[src/rtl/fp_sqrt_seq.sv]
// Sequential IEEE-style square root, one root bit per cycle by restoring digit recurrence.
// Latency: MAN_W+3 cycles accept-to-out_valid for normal operands, 1 cycle for specials.
// Backpressure: result held in DONE until out_ready; in_ready only in IDLE. Define FP_SQRT_ROUND_EN for round-to-nearest.
module fp_sqrt_seq #(
  parameter int EXP_W = 8,
  parameter int MAN_W = 23
) (
  input  logic                   clk,
  input  logic                   rst_n,
  input  logic                   in_valid,
  output logic                   in_ready,
  input  logic [EXP_W+MAN_W:0]   in_data,
  output logic                   out_valid,
  input  logic                   out_ready,
  output logic [EXP_W+MAN_W:0]   out_data,
  output logic                   out_invalid,
  output logic                   busy
);

  localparam int QW = MAN_W + 2;          // root bits: implicit 1, fraction, guard
  localparam int RW = MAN_W + 4;          // remainder width
  localparam int DW = 2 * QW;             // radicand bits consumed two per cycle
  localparam int CW = $clog2(QW + 1);
  localparam logic [EXP_W-1:0] BIAS_E   = {1'b0, {(EXP_W-1){1'b1}}};
  localparam logic [EXP_W-1:0] EXP_ONES = {EXP_W{1'b1}};
  localparam logic [EXP_W+MAN_W:0] QNAN = {1'b0, EXP_ONES, 1'b1, {(MAN_W-1){1'b0}}};

  typedef enum logic [1:0] {IDLE, CALC, DONE} state_t;

  state_t             state;
  logic [CW-1:0]      cnt;
  logic [RW-1:0]      rem;
  logic [QW-1:0]      root;
  logic [DW-1:0]      rad;
  logic [EXP_W-1:0]   res_exp;

  assign in_ready = (state == IDLE);
  assign busy     = (state != IDLE);

  // Operand decode and special-case classification at acceptance
  logic                   in_sign, exp_zero, exp_all1, man_zero;
  logic                   is_special, is_invalid;
  logic [EXP_W-1:0]       in_exp;
  logic [MAN_W-1:0]       in_man;
  logic [EXP_W+MAN_W:0]   spec_data;
  logic signed [EXP_W+1:0] e_unb;
  logic [EXP_W-1:0]       half_exp;
  logic [DW-1:0]          rad_init;

  always_comb begin
    in_sign    = in_data[EXP_W+MAN_W];
    in_exp     = in_data[EXP_W+MAN_W-1:MAN_W];
    in_man     = in_data[MAN_W-1:0];
    exp_zero   = (in_exp == '0);
    exp_all1   = (in_exp == EXP_ONES);
    man_zero   = (in_man == '0);
    // Subnormals flush to zero, so an all-zero exponent is treated as zero
    is_invalid = (exp_all1 && !man_zero) || (in_sign && !exp_zero);
    is_special = exp_zero || exp_all1 || in_sign;
    if (is_invalid)    spec_data = QNAN;
    else if (exp_zero) spec_data = {in_sign, {(EXP_W+MAN_W){1'b0}}};
    else               spec_data = {1'b0, EXP_ONES, {MAN_W{1'b0}}};
    // Result exponent is floor(e/2)+bias; odd e doubles the radicand instead
    e_unb    = $signed({2'b00, in_exp}) - $signed({2'b00, BIAS_E});
    half_exp = EXP_W'((e_unb >>> 1) + $signed({2'b00, BIAS_E}));
    if (e_unb[0]) rad_init = {1'b1, in_man, {(MAN_W+3){1'b0}}};
    else          rad_init = {2'b01, in_man, {(MAN_W+2){1'b0}}};
  end

  // One restoring step: bring down two radicand bits, try subtracting 4q+1
  logic [RW-1:0]    rem_sh, trial, rem_nxt;
  logic [QW-1:0]    root_nxt;
  logic             take;
  logic [EXP_W-1:0] fin_exp;
  logic [MAN_W-1:0] fin_frac;

  always_comb begin
    rem_sh   = RW'({rem, rad[DW-1:DW-2]});
    trial    = {1'b0, root[QW-2:0], 2'b01};
    take     = (rem_sh >= trial);
    rem_nxt  = take ? (rem_sh - trial) : rem_sh;
    root_nxt = {root[QW-2:0], take};
`ifdef FP_SQRT_ROUND_EN
    // Guard bit added to fraction; a carry-out bumps the exponent with a zero fraction
    {fin_exp, fin_frac} = {res_exp, root_nxt[QW-2:1]} + {{(EXP_W+MAN_W-1){1'b0}}, root_nxt[0]};
`else
    fin_exp  = res_exp;
    fin_frac = root_nxt[QW-2:1];
`endif
  end

  // Control FSM and datapath registers, including the registered result
  always_ff @(posedge clk or negedge rst_n) begin
    if (!rst_n) begin
      state       <= IDLE;
      cnt         <= '0;
      rem         <= '0;
      root        <= '0;
      rad         <= '0;
      res_exp     <= '0;
      out_valid   <= 1'b0;
      out_data    <= '0;
      out_invalid <= 1'b0;
    end else begin
      case (state)
        IDLE: begin
          if (in_valid) begin
            if (is_special) begin
              state       <= DONE;
              out_valid   <= 1'b1;
              out_data    <= spec_data;
              out_invalid <= is_invalid;
            end else begin
              state   <= CALC;
              rad     <= rad_init;
              rem     <= '0;
              root    <= '0;
              cnt     <= '0;
              res_exp <= half_exp;
            end
          end
        end
        CALC: begin
          rem  <= rem_nxt;
          root <= root_nxt;
          rad  <= {rad[DW-3:0], 2'b00};
          cnt  <= cnt + CW'(1);
          if (cnt == CW'(QW - 1)) begin
            state       <= DONE;
            out_valid   <= 1'b1;
            out_data    <= {1'b0, fin_exp, fin_frac};
            out_invalid <= 1'b0;
          end
        end
        DONE: begin
          if (out_ready) begin
            state     <= IDLE;
            out_valid <= 1'b0;
          end
        end
        default: state <= IDLE;
      endcase
    end
  end

endmodule

[config.mk]
export PLATFORM = asap7
export DESIGN_NAME = fp_sqrt_seq
export DESIGN_NICKNAME = d
export VERILOG_FILES = /design/src/rtl/fp_sqrt_seq.sv
export SDC_FILE = /design/constraint.sdc
export NUM_CORES = 1
export LEC_CHECK = 0
export BUFFER_PORTS_ARGS = -buffer_cell BUFx2_ASAP7_75t_R
export CAP_MARGIN = 25
export CORE_AREA = 1 1 16 16.2
export CORNER = TC
export DETAILED_ROUTE_END_ITERATION = 7
export DIE_AREA = 0 0 17 17.2
export GPL_TIMING_DRIVEN = 0
export PLACE_DENSITY = 0.75
export SYNTH_ARGS = -nofsm -noshare
export SYNTH_HDL_FRONTEND = slang
export SYNTH_SLANG_ARGS = --single-unit
[constraint.sdc]
# times in ps, capacitances in fF
create_clock -name clk -period 400 [get_ports clk]
set_input_delay 20 -clock clk [delete_from_list [all_inputs] [get_ports clk]]
set_output_delay 20 -clock clk [all_outputs]
set_load 5 [all_outputs]
==> results.cfg, run 1 <==
[routing]
drt-m2-wl_um = 907
drtPass1Iterations = 4
drtIter0Drc = 216
wl_per_cell_um = 2.12
via_count = 8976
drtAntennaViolNets = 0
dr_wl_m4_um = 254
m3_length_um = 1330
drc = 0
viasPerCell = 7.48
drt-total-wl_um = 2540
top_layer_used = M5

[setup_path]
cp_data_required_time_ps = 464
crit_type = flip-flop to flip-flop
startpoint_type = flip-flop
endpoint_kind = flip-flop
cp.arrival_ps = 496
critPathMaxFanout = 3

[clock_tree]
path_clk_slew_ps = 15
numCtsBuffers = 17
htreeDepth = 4
cts_root_buffer = BUFx4
clk_latency_ps = 85
clock-sinks = 123
cts.path.max_buffers = 2
cts_tree = built

[synth]
yosysSeqAreaShare = 0.405
syn_area_per_cell_um2 = 0.141
ys_ff_latch = 123
synth.distinct_cells = 41
yosysWarnings = 1
syn_inst = 817
synth_area_um2 = 115

[global_route]
grt_pass1_vias = 8186
grt_pass1_wl_um = 4010
grt_use_total = 0.106
grt_max_degree = 51
gr-total-overflow = 0

[placed_design]
io_buffers = 71
place.gp.congestion = 0.585
pre_cts_slack_ps = -43.4
dpl.hpwl_um = 1850

[timing]
maxSlewHeadroom = 0.530
whs_ps = 3.82
setup_violations = 26
min_period_ps = 432
fmax_mhz = 2310
hold_violations = 0
rsz0062_at_grt = yes
worst_slack_ps = -32.3
slew_viol_final = 0
worst_slew_pin_slew_ps = 150
fin_skew_ps = 6.16
fin_crit_sh = 1.08

[cells_and_area]
syn2layout_area_growth_pct = 20.5
final_core_util = 0.614
n_antenna_cell = 0
regArea_um2 = 46.6
nFillCells = 1200
multi_input_area_um2 = 58.5
nets = 1113
layout-drive-gt1-share = 0.358

[floorplanning]
die_area_um2 = 292
core-area_um2 = 226
die_h_um = 17.2
pin_count = 72
rows = 56
start_util = 0.509
dieWidth_um = 17

[power]
p_per_area_nw_per_um2 = 18400
combPwrFrac = 0.629
p_sw_mw = 1.07
p_int_mw = 1.48
swShare = 0.421
p_seq_frac = 0.214
ir_worst_vdd_uv = 6410
p_clk_frac = 0.158
p_leak_nw = 99.6

[outcome]
failed_checks = negative setup slack
status = finished with violations

[min_path]
hold_class = primary input to flip-flop

[run]
maxCapViolations = 0
-- cell usage after synthesis (all sizes together) --
library cell | count | area share
AND5 | 1 | 0.0010
AO211 | 1 | 0.0020
AO32 | 46 | 0.047
OA211 | 33 | 0.033
AO31 | 2 | 0.0040
INV | 114 | 0.043
XNOR2 | 45 | 0.063
OA21 | 21 | 0.019
OR2 | 6 | 0.0046
OR5 | 4 | 0.0040
AND4 | 8 | 0.0071
DFFASRHQN | 123 | 0.40
NOR2 | 5 | 0.0043
NOR3 | 4 | 0.0056
AOI211 | 9 | 0.014
FA | 2 | 0.0035
OR4 | 6 | 0.0053
AOI21 | 8 | 0.0081
NAND2 | 32 | 0.024
AOI22 | 1 | 0.0013
AO22 | 7 | 0.0080
AND2 | 54 | 0.041
MAJ | 14 | 0.016
NAND3 | 1 | 0.0014
XOR2 | 2 | 0.0028
OA31 | 4 | 0.0076
OAI21 | 30 | 0.030
OR3 | 35 | 0.027
AOI221 | 1 | 0.0018
AO221 | 25 | 0.032
AO21 | 70 | 0.053
OAI22 | 11 | 0.014
BUF | 61 | 0.044
TIEHI | 1 | 0.00038
AND3 | 30 | 0.023
-- flip-flops by register name (all words and copies together) (netlist names) --
register	flops
rad	25
rem	25
fin_exp	8
cnt	5
state	2
out_invalid	1
out_valid	1
out_data	32
root	24
-- final cells by class --
cell class / count / area share
buffer: 60 / 0.0359
clock buffer: 22 / 0.0310
clock inverter: 10 / 0.00704
inverter: 114 / 0.0361
multi-input combinational: 518 / 0.421
sequential: 123 / 0.336
tap: 112 / 0.0235
tie: 123 / 0.0388
timing repair buffer: 118 / 0.0703
-- power groups by stage --
stage                     Combinational (mW)  Sequential [mW]  Clock (mW)
final                                   1.60            0.545       0.402
after global routing                    1.66            0.551       0.417
after CTS                               1.54            0.545       0.405
after detailed placement                1.52            0.552           0
after global placement                  1.50            0.550           0
after floorplan                         1.31            0.539           0
-- worst max-delay path: stages (launching register included) --
cell	delay, ps
DFFASRHQNx1	64
NAND2x1	18
INVx2	13
FAx1	26
MAJx2	40
OA211x2	36
OA21x2	30
OA31x2	27
OA211x2	38
BUFx3	23
BUFx6f	17
OA21x2	24
XNOR2x2	28
AO32x1	24
-- final timing paths --
path | from | to | slack [ps] | depth (start not counted)
worst min-delay path | in_data[24] | fin_exp[0]$_DFFE_PN0P_ | 4 | 4
worst min register to register | out_data[19]$_DFFE_PN0P_ | out_data[19]$_DFFE_PN0P_ | 56 | 1
worst max-delay path | rad[48]$_DFFE_PN0P_ | rem[10]$_DFFE_PN0P_ | -32 | 13
min in group asynchronous | rst_n | root[5]$_DFFE_PN0P_ | 10 | 5
max in group asynchronous | rst_n | rad[38]$_DFFE_PN0P_ | 321 | 5
worst max register to register | rad[48]$_DFFE_PN0P_ | rem[10]$_DFFE_PN0P_ | -32 | 13
-- what timing repair did --
item,4_1_cts,5_1_grt
setup endpoints to repair,26,26
pin swaps,7,10
endpoints found under the hold margin,45,0
gates resized for setup,1,8
setup buffers,5,8
gates cloned,1,1
hold buffers,30,0
-- layer usage --
layer | global-route usage | up-vias
M7 | 0 | -
M6 | 0 | 0
M5 | 0.0230 | 0
M4 | 0.0242 | 58
M3 | 0.226 | 612
M2 | 0.245 | 5032
M1 | - | 3274
-- placed cells by master, fill, tap and decap left out, types with 18 or more instances in the layout --
master       instances
BUFx2              150
DFFASRHQNx1        123
TIEHIx1            123
INVx1              112
AO21x1              70
AND2x2              54
AO32x1              46
XNOR2x2             40
OR3x1               35
OA211x2             33
NAND2x1             32
AND3x1              30
OAI21x1             30
AO221x1             25
OA21x2              21
BUFx10              18
-- stage by stage --
stage | instance area [µm²] | setup TNS [ps] | power [mW] | std cells
final | 139 | -605 | 2.55 | 1200
after global placement | 129 | -710 | 2.06 | 1122
after CTS | 138 | -505 | 2.49 | 1191
after detailed placement | 130 | -803 | 2.07 | 1124
after floorplan | 121 | -117 | 1.85 | 939
after global routing | 139 | -777 | 2.63 | 1200
-- kinds of logic after synthesis --
family	share of synthesized area
compound gates	0.274
xor+xnor	0.0661
fa+ha+maj	0.0195
buf+inv	0.0873
flops	0.405
other cells	0.000380
simple gates	0.148
No activity file was read; power rests on OpenSTA's default activity.
==> run 2, diff against run 1 <==
--- a/config.mk
+++ b/config.mk
@@ -9,6 +9,7 @@
 export CAP_MARGIN = 25
 export CORE_AREA = 1 1 16 16.2
 export CORNER = TC
+export CTS_BUF_LIST = BUFx4_ASAP7_75t_R BUFx8_ASAP7_75t_R
 export DETAILED_ROUTE_END_ITERATION = 7
 export DIE_AREA = 0 0 17 17.2
 export GPL_TIMING_DRIVEN = 0
==> results.cfg, run 2 (synthesized netlist as in run 1, its figures left out) <==
[routing]
wl_per_cell_um = 2.12
drtIter0Drc = 238
drt-total-wl_um = 2520
via_count = 8877
drtPass1Iterations = 4
viasPerCell = 7.47
drc = 0
drtAntennaViolNets = 0

[floorplanning]
die_area_um2 = 292
dieWidth_um = 17
die_h_um = 17.2
rows = 56
core-area_um2 = 226
pin_count = 72
start_util = 0.509

[power]
p_seq_frac = 0.222
power_mw = 2.45
p_per_area_nw_per_um2 = 17900
ir_worst_vdd_uv = 6310
p_int_mw = 1.39
combPwrFrac = 0.638
p_sw_mw = 1.06
swShare = 0.432
p_clk_frac = 0.139
p_leak_nw = 96.3

[setup_path]
crit_type = flip-flop to flip-flop
startpoint_type = flip-flop
cp.arrival_ps = 484
critPathMaxFanout = 10
cp_data_required_time_ps = 459
endpoint_kind = flip-flop

[timing]
setup_violations = 25
fin_crit_sh = 1.06
whs_ps = 3.00
fin_skew_ps = 6.27
fmax_mhz = 2350
maxSlewHeadroom = 0.531
worst_slack_ps = -25.7
min_period_ps = 426
hold_violations = 0
setup-tns-final_ps = -454
worst_slew_pin_slew_ps = 150
rsz0062_at_grt = yes
slew_viol_final = 0

[run]
maxCapViolations = 0

[cells_and_area]
layout-drive-gt1-share = 0.352
nets = 1102
fin_cells = 1189
nFillCells = 1230
final_cell_mix = BUFx2 (145), DFFASRHQNx1 (123), TIEHIx1 (123)
top_register = out_data
regArea_um2 = 46.6
largest_register_ffs = 32
n_antenna_cell = 0
layout_commonest_cell = BUFx2
multi_input_area_um2 = 58.5
top_regs = out_data x32, rad x25, rem x25
syn2layout_area_growth_pct = 18.9

[min_path]
hold_class = primary input to flip-flop

[clock_tree]
clock-sinks = 123
path_clk_slew_ps = 18
cts.path.max_buffers = 2
numCtsBuffers = 17
cts_root_buffer = BUFx4
clk_latency_ps = 80
cts_tree = built
htreeDepth = 4

[placed_design]
place.gp.congestion = 0.585
dp.cells = 1124
io_buffers = 71
dpl.hpwl_um = 1850

[global_route]
grt_pass1_wl_um = 4010
grt_max_degree = 51
grt_use_total = 0.106
grt_pass1_vias = 8158
gr-total-overflow = 0

[outcome]
failed_checks = negative setup slack
status = finished with violations
[run 2: repair_timing]
item	4_1_cts	5_1_grt
setup buffers	5	4
pin swaps	7	7
resized for setup	1	1
endpoints found under the hold margin	45	1
gates cloned	1	0
endpoints found under the setup margin	26	26
hold buffers	23	1
[run 2: worst paths after layout]
kind	startpoint	end	slack (ps)	depth (start not counted)
max in group asynchronous	rst_n	rad[38]$_DFFE_PN0P_	316	5
min in group asynchronous	rst_n	out_data[16]$_DFFE_PN0P_	15	5
min	in_data[23]	fin_exp[1]$_DFFE_PN0P_	3	4
min reg2reg	out_data[19]$_DFFE_PN0P_	out_data[19]$_DFFE_PN0P_	56	1
max reg2reg	rad[48]$_DFFE_PN0P_	rem[18]$_DFFE_PN0P_	-26	13
max	rad[48]$_DFFE_PN0P_	rem[18]$_DFFE_PN0P_	-26	13
[run 2: layer usage]
layer | up-vias | wire (µm) | GRT usage
M2 | 5046 | 913 | 0.247
M1 | 3252 | - | -
M6 | 0 | 0 | 0
M4 | 52 | 236 | 0.0267
M7 | - | 0 | 0
M3 | 527 | 1330 | 0.224
M5 | 0 | 46 | 0.0197
[run 2: final cells by class]
class	instances	share of cell area
Clock buffer	20	0.0250
Tie cell	123	0.0393
Inverter	114	0.0366
Buffer	60	0.0364
Multi-Input combinational cell	518	0.427
Tap cell	112	0.0238
Sequential cell	123	0.340
Timing Repair Buffer	107	0.0634
Clock inverter	12	0.00798
[run 2: power by group through the flow]
stage	Sequential [mW]	Combinational, mW	Clock (mW)
final	0.544	1.56	0.342
after global routing	0.551	1.62	0.355
after CTS	0.544	1.54	0.343
after detailed placement	0.552	1.52	0
after global placement	0.550	1.50	0
after floorplan	0.539	1.31	0
[run 2: worst max-delay path: stages, from the launching register on]
cell and delay (ps):
DFFASRHQNx1 67, NAND2x1 24, INVx2 13, FAx1 33
MAJx2 38, OA211x2 31, OA21x2 28, OA31x2 29
OA211x2 33, NOR2x2 19, BUFx6f 26, BUFx12f 21
OAI21x1 13, AO32x1 25
[run 2: metrics by stage]
step,utilization,instance area (µm²),worst slack [ps]
after global placement,0.571,129,-38.0
after floorplan,-,121,-11.9
after global routing,0.606,137,-36.1
after detailed placement,0.575,130,-43.4
final,0.606,137,-25.7
after CTS,0.604,137,-24.8
==> run 3, diff against run 2 <==
--- a/config.mk
+++ b/config.mk
@@ -14,6 +14,7 @@
 export DIE_AREA = 0 0 17 17.2
 export GPL_TIMING_DRIVEN = 0
 export PLACE_DENSITY = 0.75
+export REMOVE_ABC_BUFFERS = 1
 export SYNTH_ARGS = -nofsm -noshare
 export SYNTH_HDL_FRONTEND = slang
 export SYNTH_SLANG_ARGS = --single-unit
==> results.cfg, run 3 (synthesized netlist as in run 1, its figures left out) <==
[routing]
drtIter0Drc = 324
drtPass1Iterations = 4
wl_per_cell_um = 2.07
drt-m2-wl_um = 890
viasPerCell = 7.40
dr_wl_m4_um = 232
drt-total-wl_um = 2420
drc = 0
drtAntennaViolNets = 0
via_count = 8653
m3_length_um = 1270

[setup_path]
crit_type = flip-flop to flip-flop
cpPeakStageDelay_ps = 63
cp_data_required_time_ps = 460
critPathTopFamily = compound AO/OA/AOI/OAI gates
endpoint_kind = flip-flop
crit_slowest_cell = DFFASRHQNx1
crit_buf_inv = 2
startpoint_type = flip-flop
critPathMaxFanout = 6
r2r_slack_ps = -20
cp.arrival_ps = 481
path_cells = NAND2x1 -> INVx2 -> FAx1 -> MAJx2 -> OA211x2 -> OA21x2 -> OA31x2 -> OA211x2 -> BUFx3 -> OA21x2 -> XNOR2x2 -> AO32x1

[outcome]
failed_checks = negative setup slack
status = finished with violations

[global_route]
gr-total-overflow = 0
grt_max_degree = 56
grt_use_total = 0.101
grt_pass1_wl_um = 3900
grt_pass1_vias = 7998

[cells_and_area]
nets = 1082
top_regs = out_data x32, rad x25, rem x25
largest_register_ffs = 32
layout-drive-gt1-share = 0.343
final_core_util = 0.608
syn2layout_area_growth_pct = 19.3
n_antenna_cell = 0
final_cell_mix = DFFASRHQNx1 (123), TIEHIx1 (123), INVx1 (111)
multi_input_area_um2 = 59.2
nFillCells = 1174
top_register = out_data
regArea_um2 = 46.6

[clock_tree]
cts_tree = built
cts.path.max_buffers = 2
cts_root_buffer = BUFx4
clk_latency_ps = 80
clock-sinks = 123
path_clk_slew_ps = 18
htreeDepth = 4
numCtsBuffers = 17

[placed_design]
pre_cts_slack_ps = -182
place.gp.congestion = 0.565
io_buffers = 71
dpl.hpwl_um = 1600

[floorplanning]
start_util = 0.509
die_area_um2 = 292
core-area_um2 = 226
pin_count = 72
dieWidth_um = 17
rows = 56
die_h_um = 17.2

[min_path]
hold_class = primary input to flip-flop

[timing]
worst_slack_ps = -20.3
slew_viol_final = 0
hold_violations = 0
setup-tns-final_ps = -300
fin_crit_sh = 1.05
min_period_ps = 420
fmax_mhz = 2380
setup_violations = 25
maxSlewHeadroom = 0.345
fin_skew_ps = 6.34
rsz0062_at_grt = yes
worst_slew_pin_slew_ps = 210
whs_ps = 3.11

[power]
power_mw = 2.48
p_per_area_nw_per_um2 = 18100
p_leak_nw = 97.5
ir_worst_vdd_uv = 6370

[run]
maxCapViolations = 0
run 3: through the flow:
stage | instance area, µm² | cells
after floorplan | 115 | 878
after global placement | 124 | 1061
after detailed placement | 126 | 1071
after CTS | 135 | 1149
after global routing | 137 | 1169
final | 137 | 1169
run 3: metal layers:
metal | up-vias | track usage | share of wire
M7 | - | 0 | 0
M5 | 0 | 0.0164 | 0.012
M3 | 497 | 0.212 | 0.52
M1 | 3216 | - | -
M6 | 0 | 0 | 0
M2 | 4898 | 0.239 | 0.37
M4 | 42 | 0.0281 | 0.096
run 3: cell type report:
class,instances,area share
Multi-Input combinational cell,521,0.430
Tap cell,112,0.0238
Clock buffer,18,0.0224
Timing Repair Buffer,144,0.0951
Tie cell,123,0.0391
Clock inverter,14,0.0130
Inverter,114,0.0369
Sequential cell,123,0.339
run 3: worst min-delay path, cell delays in order:
cell	delay (ps)
BUFx2	15
BUFx2	19
BUFx2	19
AO32x1	24
run 3: power by group:
part | switching, mW | internal (mW)
Clock | 0.171 | 0.167
Sequential | 0.0893 | 0.458
Combinational | 0.809 | 0.788
Total | 1.07 | 1.41
run 3: timing repair:
item	CTS	global route
endpoints found under the setup margin	113	26
endpoints found under the hold margin	44	1
hold buffers	26	1
gates resized for setup	12	6
pin swaps	32	20
setup buffers	18	18
gates cloned	2	1
run 3: final timing paths:
check | start | to | cells after the start
min | in_data[0] | rad[25]$_DFFE_PN0P_ | 4
min in group asynchronous | rst_n | root[12]$_DFFE_PN0P_ | 5
max reg2reg | rad[48]$_DFFE_PN0P_ | rem[10]$_DFFE_PN0P_ | 12
max in group asynchronous | rst_n | state[1]$_DFFE_PN0P_ | 6
max | rad[48]$_DFFE_PN0P_ | rem[10]$_DFFE_PN0P_ | 12
min reg2reg | out_data[19]$_DFFE_PN0P_ | out_data[19]$_DFFE_PN0P_ | 1
